<file path="config.mk">
export PLATFORM = ihp-sg13g2
export DESIGN_NAME = median_3x3_flat
export DESIGN_NICKNAME = d
export VERILOG_FILES = /design/src/rtl/median_3x3_pkg.sv /design/src/rtl/median_3x3_if.sv /design/src/rtl/median_3x3_median9.sv /design/src/rtl/median_3x3.sv /design/src/flat_wrapper.sv
export SDC_FILE = /design/constraint.sdc
export NUM_CORES = 2
export LEC_CHECK = 0
export BUFFER_PORTS_ARGS = -buffer_cell sg13g2_buf_2
export CAP_MARGIN = 20
export CORE_MARGIN = 22
export CORE_UTILIZATION = 60
export CTS_CLUSTER_DIAMETER = 200
export CTS_CLUSTER_SIZE = 8
export DETAILED_ROUTE_END_ITERATION = 8
export PLACE_DENSITY_LB_ADDON = 0.1
export SYNTH_ARGS = -nofsm -noshare
export SYNTH_HDL_FRONTEND = slang
export SYNTH_SLANG_ARGS = --single-unit
</file>
<file path="constraint.sdc">
create_clock -name clk -period 9.2 [get_ports clk]
set_input_delay 0.46 -clock clk [delete_from_list [all_inputs] [get_ports clk]]
set_output_delay 0.46 -clock clk [all_outputs]
set_load 0.01 [all_outputs]
</file>
<file path="src/rtl/median_3x3_pkg.sv">
// Shared types and constants for the 3x3 median filter.
// Holds the FSM state encoding, pixel width and pipeline depth.
package median_pkg;

  localparam int PIX_W = 8;
  localparam int LAT   = 2;

  typedef logic [PIX_W-1:0] pix_t;

  typedef enum logic [2:0] {
    IDLE,
    FILL,
    RUN,
    FLUSH,
    DONE
  } state_t;

endpackage

</file>
<file path="src/rtl/median_3x3_if.sv">
// Pixel stream bundle between the upstream source and the median filter.
// Master drives pixels in, slave returns filtered pixels and frame end.
interface median_3x3_if;
  import median_pkg::*;

  logic enable;
  pix_t image_input;
  pix_t image_output;
  logic out_valid;
  logic finish;

  modport master (
    output enable,
    output image_input,
    input  image_output,
    input  out_valid,
    input  finish
  );

  modport slave (
    input  enable,
    input  image_input,
    output image_output,
    output out_valid,
    output finish
  );

endinterface

</file>
<file path="src/rtl/median_3x3_median9.sv">
// Combinational 9-input median: 19 compare-exchange sorting network.
// After the network the 5th smallest value sits in slot 4.
module median9
  import median_pkg::*;
(
  input  logic [8:0][PIX_W-1:0] taps,
  output logic [PIX_W-1:0]      med
);

  localparam logic [4:0] N_CE = 5'd19;

  localparam logic [3:0] LO [19] = '{
    4'd1, 4'd4, 4'd7, 4'd0, 4'd3, 4'd6, 4'd1, 4'd4, 4'd7, 4'd0,
    4'd5, 4'd4, 4'd3, 4'd1, 4'd2, 4'd4, 4'd4, 4'd6, 4'd4
  };

  localparam logic [3:0] HI [19] = '{
    4'd2, 4'd5, 4'd8, 4'd1, 4'd4, 4'd7, 4'd2, 4'd5, 4'd8, 4'd3,
    4'd8, 4'd7, 4'd6, 4'd4, 4'd5, 4'd7, 4'd2, 4'd4, 4'd2
  };

  logic [8:0][PIX_W-1:0] v;
  logic [PIX_W-1:0]      t;

  // Each exchange leaves the smaller value in the LO slot.
  always_comb begin
    v = taps;
    t = '0;
    for (logic [4:0] i = 5'd0; i < N_CE; i++) begin
      if (v[LO[i]] > v[HI[i]]) begin
        t        = v[LO[i]];
        v[LO[i]] = v[HI[i]];
        v[HI[i]] = t;
      end
    end
    med = v[4];
  end

endmodule

</file>
<file path="src/rtl/median_3x3.sv">
// Streaming 3x3 median filter with two line buffers and a 2-stage pipe.
// Border pixels pass through unfiltered; a flush phase drains the frame.
module median_3x3
  import median_pkg::*;
#(
  parameter int IMG_W = 64,
  parameter int IMG_H = 64
) (
  input logic       clk,
  input logic       rst_n,
  median_3x3_if.slave bus
);

  localparam int CW = $clog2(IMG_W);
  localparam int RW = $clog2(IMG_H + 2);
  localparam int FW = $clog2(IMG_W + LAT + 2);

  localparam logic [CW-1:0] COL_LAST = CW'(IMG_W - 1);
  localparam logic [RW-1:0] ROW_LAST = RW'(IMG_H - 1);
  localparam logic [RW-1:0] ROW_END  = RW'(IMG_H);
  localparam logic [RW-1:0] ROW_ONE  = RW'(1);
  localparam logic [CW-1:0] COL_ONE  = CW'(1);
  localparam logic [FW-1:0] F_STEPS  = FW'(IMG_W);
  localparam logic [FW-1:0] F_END    = FW'(IMG_W + 1 + LAT);

  state_t        state;
  logic [CW-1:0] col;
  logic [RW-1:0] row;
  logic [FW-1:0] fcnt;

  logic accepting;
  logic step;
  logic trig;
  logic border;

  always_comb begin
    accepting = bus.enable &&
                (state == IDLE || state == FILL || state == RUN);
    step      = accepting || (state == FLUSH && fcnt <= F_STEPS);
    trig      = step && (state == RUN || state == FLUSH);
    // The step at (row,col) centres the window on (row-1,col-1).
    border    = col == '0 || col == COL_ONE ||
                row == ROW_ONE || row == ROW_END;
  end

  always_ff @(posedge clk or negedge rst_n) begin
    if (!rst_n) begin
      state      <= IDLE;
      col        <= '0;
      row        <= '0;
      fcnt       <= '0;
      bus.finish <= 1'b0;
    end else begin
      bus.finish <= 1'b0;
      if (step) begin
        if (col == COL_LAST) begin
          col <= '0;
          row <= row + ROW_ONE;
        end else begin
          col <= col + COL_ONE;
        end
      end
      unique case (state)
        IDLE: if (accepting) state <= FILL;
        FILL: begin
          if (accepting && row == ROW_ONE && col == '0)
            state <= RUN;
        end
        RUN: begin
          if (accepting && row == ROW_LAST && col == COL_LAST) begin
            state <= FLUSH;
            fcnt  <= '0;
          end
        end
        FLUSH: begin
          fcnt <= fcnt + FW'(1);
          if (fcnt == F_END) begin
            state      <= DONE;
            bus.finish <= 1'b1;
            col        <= '0;
            row        <= '0;
          end
        end
        DONE: state <= IDLE;
        default: state <= IDLE;
      endcase
    end
  end

  // Each word packs {row-1, row-2} for one column.
  logic [2*PIX_W-1:0] lb [IMG_W];
  logic [2*PIX_W-1:0] rd;

  logic          s0_step;
  logic          s0_trig;
  logic          s0_wr;
  logic          s0_border;
  logic [CW-1:0] s0_col;
  pix_t          s0_pix;
  pix_t          s0_a;
  pix_t          s0_b;

  assign s0_a = rd[2*PIX_W-1:PIX_W];
  assign s0_b = rd[PIX_W-1:0];

  always_ff @(posedge clk) begin
    if (s0_wr) lb[s0_col] <= {s0_pix, s0_a};
    if (step) rd <= lb[col];
  end

  logic [2:0][2:0][PIX_W-1:0] win;
  logic [8:0][PIX_W-1:0]      taps;
  logic                       s1_v;
  logic                       s1_border;
  pix_t                       med;

  assign taps = win;

  always_ff @(posedge clk) begin
    if (step) begin
      s0_pix    <= bus.image_input;
      s0_col    <= col;
      s0_border <= border;
    end
    if (s0_step) begin
      win[0][0] <= win[0][1];
      win[0][1] <= win[0][2];
      win[0][2] <= s0_b;
      win[1][0] <= win[1][1];
      win[1][1] <= win[1][2];
      win[1][2] <= s0_a;
      win[2][0] <= win[2][1];
      win[2][1] <= win[2][2];
      win[2][2] <= s0_pix;
      s1_border <= s0_border;
    end
  end

  median9 u_med (
    .taps (taps),
    .med  (med)
  );

  always_ff @(posedge clk or negedge rst_n) begin
    if (!rst_n) begin
      s0_step          <= 1'b0;
      s0_trig          <= 1'b0;
      s0_wr            <= 1'b0;
      s1_v             <= 1'b0;
      bus.out_valid    <= 1'b0;
      bus.image_output <= '0;
    end else begin
      s0_step       <= step;
      s0_trig       <= trig;
      s0_wr         <= accepting;
      s1_v          <= s0_step && s0_trig;
      bus.out_valid <= s1_v;
      if (s1_v)
        bus.image_output <= s1_border ? win[1][1] : med;
    end
  end

endmodule

</file>
<file path="src/flat_wrapper.sv">
// flat-port wrapper written by rule: the top's interface ports become plain ports
module median_3x3_flat import median_pkg::*;
#(
  parameter int IMG_W = 64,
  parameter int IMG_H = 64
)
  (clk, rst_n, bus_enable, bus_image_input, bus_image_output, bus_out_valid, bus_finish);
  median_3x3_if bus_i ();
  input logic clk;
  input logic rst_n;
  input wire logic [$bits(bus_i.enable)-1:0] bus_enable;
  input wire logic [$bits(bus_i.image_input)-1:0] bus_image_input;
  output wire logic [$bits(bus_i.image_output)-1:0] bus_image_output;
  output wire logic [$bits(bus_i.out_valid)-1:0] bus_out_valid;
  output wire logic [$bits(bus_i.finish)-1:0] bus_finish;
  assign bus_i.enable = bus_enable;
  assign bus_i.image_input = bus_image_input;
  assign bus_image_output = bus_i.image_output;
  assign bus_out_valid = bus_i.out_valid;
  assign bus_finish = bus_i.finish;
  median_3x3 #(.IMG_W(IMG_W), .IMG_H(IMG_H)) u_core (.clk(clk), .rst_n(rst_n), .bus(bus_i));
endmodule
</file>
<file path="ihp-sg13g2_excerpts/config.mk">
# From ihp-sg13g2/config.mk (excerpt)
# A value set with ?= is a default, which the design's own settings replace.
export DONT_USE_CELLS += \
sg13g2_lgcp_1 \
sg13g2_sighold \
sg13g2_slgcp_1 \
sg13g2_dfrbp_2
export CORE_MARGIN ?= 17.5
export PLACE_DENSITY ?= 0.65
export MIN_ROUTING_LAYER    ?= Metal2
export MAX_ROUTING_LAYER    ?= Metal5
</file>
<file path="ihp-sg13g2_excerpts/tech.lef">
# From ihp-sg13g2/lef/sg13g2_tech.lef (excerpt)
LAYER Metal2
  TYPE ROUTING ;
  DIRECTION VERTICAL ;
  PITCH 0.48 ;
  WIDTH 0.20 ;
END Metal2
LAYER Metal3
  TYPE ROUTING ;
  DIRECTION HORIZONTAL ;
  PITCH 0.42 ;
  WIDTH 0.20 ;
END Metal3
LAYER Metal4
  TYPE ROUTING ;
  DIRECTION VERTICAL ;
  PITCH 0.48 ;
  WIDTH 0.20 ;
END Metal4
LAYER Metal5
  TYPE ROUTING ;
  DIRECTION HORIZONTAL ;
  PITCH 0.42 ;
  WIDTH 0.20 ;
END Metal5
# From ihp-sg13g2/lef/sg13g2_stdcell.lef (excerpt)
SITE CoreSite
  CLASS CORE ;
  SIZE 0.48 BY 3.78 ;
END CoreSite
</file>
<file path="ihp-sg13g2_excerpts/setRC.tcl">
# From ihp-sg13g2/setRC.tcl (excerpt)
# kohm/um and pF/um, for estimates until the routed wires are extracted.
set_layer_rc -layer Metal2 -resistance 2.53519E-03 -capacitance 1.69121E-04
set_layer_rc -layer Metal3 -resistance 1.54329E-03 -capacitance 1.82832E-04
set_layer_rc -layer Metal4 -resistance 6.31424E-04 -capacitance 1.66454E-04
set_layer_rc -layer Metal5 -resistance 6.84051E-04 -capacitance 8.57431E-05
set_wire_rc -signal -resistance 2.07259E-03 -capacitance 1.73072E-04
set_wire_rc -clock -resistance 2.48603E-03 -capacitance 1.44812E-04
</file>
<file path="ihp-sg13g2_excerpts/cells.lib">
/* An excerpt, not the whole library; the values are those that the flow read. Cells: for some kinds
   of gate, the type with the most total area after synthesis. It also covers part of the worst
   setup path after layout. Some of that path's arcs have their delay table, with only the index
   points near the path's slews and loads. The other tables are samples, cut to their first index
   points. Other cells, attributes and tables are omitted. */
/* ihp-sg13g2/lib/sg13g2_stdcell_typ_1p20V_25C.lib */
library (sg13g2_stdcell_typ_1p20V_25C) {
  delay_model : table_lookup;
  capacitive_load_unit (1,pf);
  leakage_power_unit : "1pW";
  time_unit : "1ns";
  voltage_unit : "1V";
  nom_temperature : 25;
  nom_voltage : 1.2;
  operating_conditions (sg13g2_stdcell_typ_1p20V_25C) {
    process : 1;
    temperature : 25;
    voltage : 1.2;
  }
  power_lut_template (POWER_7x7ds1) {
    variable_1 : input_transition_time;
    variable_2 : total_output_net_capacitance;
  }
  lu_table_template (TIMING_DELAY_7x7ds1) {
    variable_1 : input_net_transition;
    variable_2 : total_output_net_capacitance;
  }
  power_lut_template (passive_POWER_7x1ds1) {
    variable_1 : input_transition_time;
  }
  cell (sg13g2_and4_1) {
    area : 14.5152;
    pin (X) {
      direction : "output";
      function : "(A*B*C*D)";
      max_capacitance : 0.3;
      timing () {
        related_pin : "D";
        timing_sense : positive_unate;
        timing_type : combinational;
        cell_fall (TIMING_DELAY_7x7ds1) {
          index_1 ("0.0186, 0.0966, 0.174");
          index_2 ("0.001, 0.0234");
          values ( \
            "0.0755129, 0.13527", \
            "0.115428, 0.175677", \
            "0.143619, 0.205319" \
          );
        }
      }
    }
    pin (A) {
      direction : "input";
      capacitance : 0.00236977;
    }
    pin (B) {
      direction : "input";
      capacitance : 0.00249579;
    }
    pin (C) {
      direction : "input";
      capacitance : 0.00249119;
    }
    pin (D) {
      direction : "input";
      capacitance : 0.00249915;
    }
  }
  cell (sg13g2_buf_1) {
    area : 7.2576;
    cell_leakage_power : 110.317;
    pin (X) {
      direction : "output";
      function : "A";
      max_capacitance : 0.3;
      timing () {
        related_pin : "A";
        timing_sense : positive_unate;
        timing_type : combinational;
        cell_rise (TIMING_DELAY_7x7ds1) {
          index_1 ("0.0186, 0.0966, 0.174");
          index_2 ("0.001, 0.0234, 0.039");
          values ( \
            "0.0497009, 0.115315, 0.158891", \
            "0.0829743, 0.149228, 0.192875", \
            "0.103788, 0.170779, 0.214343" \
          );
        }
      }
    }
    pin (A) {
      direction : "input";
      capacitance : 0.00226339;
    }
  }
  cell (sg13g2_dfrbpq_1) {
    area : 48.9888;
    cell_leakage_power : 510.516;
    pin (Q) {
      direction : "output";
      function : "IQ";
      max_capacitance : 0.3;
    }
    pin (CLK) {
      direction : "input";
      capacitance : 0.00276968;
      internal_power () {
        rise_power (passive_POWER_7x1ds1) {
          index_1 ("0.0186, 0.0966, 0.174");
          values ( \
            "0.0110468, 0.0106605, 0.0106869" \
          );
        }
      }
    }
    pin (D) {
      direction : "input";
      capacitance : 0.00141962;
    }
    pin (RESET_B) {
      direction : "input";
      capacitance : 0.00508666;
    }
    ff (IQ,IQN) {
      clear : "RESET_B'";
      clocked_on : "CLK";
      next_state : "D";
    }
  }
  cell (sg13g2_inv_1) {
    area : 5.4432;
    pin (Y) {
      direction : "output";
      function : "!(A)";
      max_capacitance : 0.3;
      timing () {
        related_pin : "A";
        timing_sense : negative_unate;
        timing_type : combinational;
        cell_fall (TIMING_DELAY_7x7ds1) {
          index_1 ("0.0966, 0.174, 0.3294");
          index_2 ("0.0234, 0.039, 0.0648");
          values ( \
            "0.11785, 0.155482, 0.21366", \
            "0.151895, 0.196172, 0.259858", \
            "0.20284, 0.259958, 0.33725" \
          );
        }
      }
    }
    pin (A) {
      direction : "input";
      capacitance : 0.00286745;
    }
  }
  cell (sg13g2_mux2_1) {
    area : 18.144;
    cell_leakage_power : 246.339;
    pin (X) {
      direction : "output";
      function : "(!S*A0)+(S*A1)";
      max_capacitance : 0.3;
      internal_power () {
        related_pin : "S";
        rise_power (POWER_7x7ds1) {
          index_1 ("0.0186, 0.0966, 0.174");
          index_2 ("0.001, 0.0234, 0.039");
          values ( \
            "0.00907677, 0.00945737, 0.00948487", \
            "0.00898543, 0.00934673, 0.00940513", \
            "0.00895423, 0.00924473, 0.00930633" \
          );
        }
      }
    }
    pin (A0) {
      direction : "input";
      capacitance : 0.00278055;
    }
    pin (A1) {
      direction : "input";
      capacitance : 0.00288461;
    }
    pin (S) {
      direction : "input";
      capacitance : 0.00505031;
    }
  }
  cell (sg13g2_nand2_1) {
    area : 7.2576;
    cell_leakage_power : 81.2456;
    pin (Y) {
      direction : "output";
      function : "!(A*B)";
      max_capacitance : 0.3;
    }
    pin (A) {
      direction : "input";
      capacitance : 0.00288593;
    }
    pin (B) {
      direction : "input";
      capacitance : 0.00297812;
    }
  }
  cell (sg13g2_nand2b_1) {
    area : 9.072;
    pin (Y) {
      direction : "output";
      function : "!(!A_N*B)";
      max_capacitance : 0.3;
      timing () {
        related_pin : "B";
        timing_sense : negative_unate;
        timing_type : combinational;
        cell_fall (TIMING_DELAY_7x7ds1) {
          index_1 ("0.0966, 0.174");
          index_2 ("0.001, 0.0234");
          values ( \
            "0.0611691, 0.167966", \
            "0.0754259, 0.198831" \
          );
        }
      }
    }
    pin (A_N) {
      direction : "input";
      capacitance : 0.00224218;
    }
    pin (B) {
      direction : "input";
      capacitance : 0.00302537;
    }
  }
}
</file>
---- The excerpt's cells in the synthesized netlist ----
instances and area
  cell type         number  total area (um^2)
  dfrbpq_1          1165    57072.0
  mux2_1            1185    21500.6
  buf_1             563     4086.0
  nand2_1           311     2257.1
  nand2b_1          81      734.8
  inv_1             107     582.4
  and4_1            15      217.7
  other types (35)  2051    30514.1
  total             5478    116964.8

---- Cell delays on the worst setup path of the routed design ----
Loads are pin plus wire capacitance. Wire resistance can move a delay away from a plain table lookup.
launch
  path type ............................... reg2reg
  clock arrival at the launching flip-flop .. 0.3954 ns
arcs
  cell type          arc       transitions   input wire delay (ns)  slew at the input (ns)  fanout  load (pF)  arc delay (ns)
  dfrbpq_1           CLK -> Q  rise -> rise  0.0000                 0.0238                  8       0.0540     0.3089
  inv_1              A -> Y    rise -> fall  0.0003                 0.2232                  6       0.0297     0.1874
  o21ai_1            A1 -> Y   fall -> rise  0.0001                 0.1357                  2       0.0079     0.1555
  nand3_1            C -> Y    rise -> fall  0.0001                 0.1176                  2       0.0067     0.1241
  and4_1             D -> X    fall -> fall  0.0000                 0.0924                  2       0.0075     0.1308
  buf_1              A -> X    fall -> fall  0.0000                 0.0369                  8       0.0373     0.1465
  nor3_1             A -> Y    fall -> rise  0.0007                 0.1206                  3       0.0190     0.2698
  or4_1              A -> X    rise -> rise  0.0001                 0.2756                  5       0.0200     0.2306
  buf_1              A -> X    rise -> rise  0.0001                 0.0940                  6       0.0278     0.1603
  a221oi_1           A2 -> Y   rise -> fall  0.0001                 0.1194                  2       0.0078     0.1277
  nor3_1             A -> Y    fall -> rise  0.0000                 0.1041                  1       0.0054     0.1435
  o21ai_1            A1 -> Y   rise -> fall  0.0001                 0.1288                  1       0.0062     0.1055
  [... 22 more ...]  n/a       n/a           n/a                    n/a                     n/a     n/a        n/a
  buf_1              A -> X    rise -> rise  0.0001                 0.0633                  8       0.0382     0.1756
  nand2_2            A -> Y    rise -> fall  0.0007                 0.1609                  7       0.0291     0.1450
  buf_1              A -> X    fall -> fall  0.0004                 0.1198                  8       0.0332     0.1702
  nor2_1             B -> Y    fall -> rise  0.0004                 0.1087                  2       0.0109     0.1255
  a221oi_1           B1 -> Y   rise -> fall  0.0001                 0.1157                  2       0.0070     0.1117
  nor2_1             B -> Y    fall -> rise  0.0000                 0.0949                  1       0.0062     0.0917
  nor3_1             C -> Y    rise -> fall  0.0001                 0.0910                  1       0.0052     0.0590
  a221oi_1           C1 -> Y   fall -> rise  0.0001                 0.0778                  6       0.0258     0.2697
  mux2_1             S -> X    rise -> fall  0.0005                 0.3743                  6       0.0235     0.2963
  a221oi_1           A2 -> Y   fall -> rise  0.0003                 0.0922                  1       0.0067     0.1983
  nand2b_1           B -> Y    rise -> fall  0.0001                 0.1493                  1       0.0037     0.0850
  a22oi_1            B1 -> Y   fall -> rise  0.0000                 0.0492                  1       0.0025     0.0778
end of the path
  arrival ................................. 8.8360 ns
  required time ........................... 9.4713 ns
  setup slack ............................. 0.6353 ns

==> flow_summary.yaml <==
yosys:
  synthTopCellsByArea: "dfrbpq_1, mux2_1, mux4_1"
  synth_ff_type: "dfrbpq_1"
  synth.yosys.seq_area_share: 0.488
  yosysTopAreaCellShare: 0.488
  synth_area_leader_cell: "dfrbpq_1"
  syn-cell-area_mm2: 0.117
  avgSynthCellArea_um2: 21.4
  synth_cell_type_count: 42
  yosys_register_bits: 1165
  synthCells: 5478
  yosysWarnings: 1
worst_hold_path:
  hold_class: "flop to flop"
  holdPathStages: 1
status:
  failed_checks: "max-fanout violations"
  status: "finished with violations"
grt:
  gr-usage-all-layers: 0.124
  grt_pass1_vias: 45597
  overflow: 0
  antenna_found_initial: 0
  grt_pass1_wl_um: 345000
  grt_max_degree: 17
timing:
  drv_fanout: 1
  min_period_ns: 8.56
  timing.hold.ws_ns: 0.266
  maxSlewHeadroom: 0.526
  finalCritPeriodShare: 0.931
  final_max_slew_viol_count: 0
  fin_worst_skew_ns: 0.0792
  max_freq_ghz: 0.117
  worst_pin_slew_ns: 1.19
  hold_viol_final: 0
  setup_viol: 0
setup_path:
  critical_path_depth: 45
  r2r-start: "u_core.taps[33]$_DFFE_PP_"
  critPathTopFamily: "compound AO/OA/AOI/OAI gates"
  rr_endpoint: "u_core.bus.image_output[1]$_DFFE_PN0P_"
  worst-path-max-fanout: 8
  startpoint: "u_core.taps[33]$_DFFE_PP_"
  ff2ff_setup_slack_ns: 0.64
  cp_num_buf_inv: 8
  crit_type: "flop to flop"
  start_kind: "flop"
  critPathMaxStageDelay_ns: 0.47
  critPathArrivalTime_ns: 8.84
  cpMostUsedCell: "a221oi_1"
  worstRegToRegCells: 45
  crit_end: "u_core.bus.image_output[1]$_DFFE_PN0P_"
  slowest_stage: "a221oi_1"
  endpoint_kind: "flop"
  crit_required_ns: 9.47
clock_tree:
  cts_buffers: 196
  cts_max_level: 5
  cts_tree: "built"
  clock_latency_ns: 0.47
  cts_sinks: 1165
  clkTransAtPathRegs_ns: 0.02
  root_buffer: "buf_16"
  cts_buffer_depth: 4
floorplanning:
  die_x_um: 486
  die-height_um: 486
  ioPinCount: 21
  initial_core_util: 0.605
  die-area_mm2: 0.236
  rows: 116
  tap_cells: 0
  core_mm2: 0.193
cells_and_area:
  nets: 6663
  antenna_cells: 0
  final_cell_mix: "mux2_1, dfrbpq_1, tiehi"
  fillCellCount: 8389
  drive_above_1_share: 0.0410
  utilization: 0.685
  area_growth_pct: 13.3
  final_common_cell: "mux2_1"
detailed_routing:
  postRouteAntennaNets: 0
  firstDrtPassIters: 5
  via_per_inst: 6.67
  routed_wl_um: 231000
  num_vias: 44428
  drtIter0Drc: 2829
  drcViolationCount: 0
  wl_per_cell_um: 34.6
placement:
  dpl.hpwl_um: 177000
  place.gp.congestion: 0.527
  port_buffers: 20
flow_run:
  max_cap_violations: 0
how the worst min path moves through the flow:
| stage | from | endpoint | slack [ns] |
|---|---|---|---|
| 3_5_place_dp | u_core.s0_trig$_DFF_PN0_ | u_core.s1_v$_DFF_PN0_ | 0.26 |
| 4_1_cts | bus_image_input[1] | u_core.s0_pix[1]$_DFFE_PP_ | 0.13 |
| 6_report | u_core.s0_trig$_DFF_PN0_ | u_core.s1_v$_DFF_PN0_ | 0.27 |
| 2_1_floorplan | u_core.s1_v$_DFF_PN0_ | u_core.bus.out_valid$_DFF_PN0_ | 0.19 |
| 3_3_place_gp | u_core.s0_trig$_DFF_PN0_ | u_core.s1_v$_DFF_PN0_ | 0.26 |
| 5_1_grt | bus_enable | u_core.s0_wr$_DFF_PN0_ | 0.001 |
final cells by class:
type                            count  area [µm²]  area share
Clock buffer                      211        9570      0.0722
Inverter                          108         590     0.00445
Multi-Input combinational cell   3442       52600       0.397
Sequential cell                  1165       57100       0.431
Tie cell                         1128        8190      0.0618
Timing Repair Buffer              611        4540      0.0343
kinds of logic after synthesis:
family	after synthesis	share of synthesized area
muxes	1517	0.292
and+or+nand+nor	1197	0.0894
DFF	1165	0.488
buffers and inverters	870	0.0628
AOI/OAI and AO/OA	667	0.0608
xor gates and xnor gates	61	0.00757
other	1	0.0000620
registers in the layout, indices dropped and copies added (netlist names), 3 cells and up:
signal	count
u_core.bus.image_output	8
u_core.col	6
u_core.fcnt	7
u_core.lb	1024
u_core.rd	16
u_core.row	7
u_core.s0_col	6
u_core.s0_pix	8
u_core.state	3
u_core.taps	72
through the flow:
step | TNS [ns] | instance area (µm²) | worst slack (ns) | instances
after floorplan | 0 | 125000 | 2.46 | 6605
after global placement | 0 | 123000 | 0.407 | 6421
after detailed placement | 0 | 123000 | 0.0965 | 6421
after CTS | 0 | 132000 | 0.0469 | 6632
after global routing | -0.0415 | 133000 | -0.0168 | 6665
final | 0 | 133000 | 0.635 | 6665
cells in the mapped netlist (all sizes together) (8+ instances only):
cell type and instances:
or3 21, a221oi 115, mux4 329, or2 39
or4 8, nor2b 68, nand3b 19, inv 108
and4 16, and2 73, o21ai 240, dfrbpq 1165
a21oi 175, a22oi 60, xnor2 39, nand3 112
nand2 313, nand4 47, nor2 271, buf 762
a21o 77, and3 22, xor2 22, nor4 44
nor3 63, nand2b 81, mux2 1188
timing repair:
action,CTS,global route
setup buffers,0,26
setup endpoints to repair,0,7
resized for setup,0,8
hold buffers,0,7
endpoints found under the hold margin,0,7
layer usage:
layer | share of wire | GRT usage | wire (µm)
Metal2 | 0.50 | 0.297 | 116000
Metal3 | 0.45 | 0.201 | 103000
Metal4 | 0.048 | 0.00763 | 11200
Metal5 | 0.0011 | 0 | 251
Power is not shown: default switching activity piles up to over one toggle a cycle in this logic, so the estimate is an artifact.
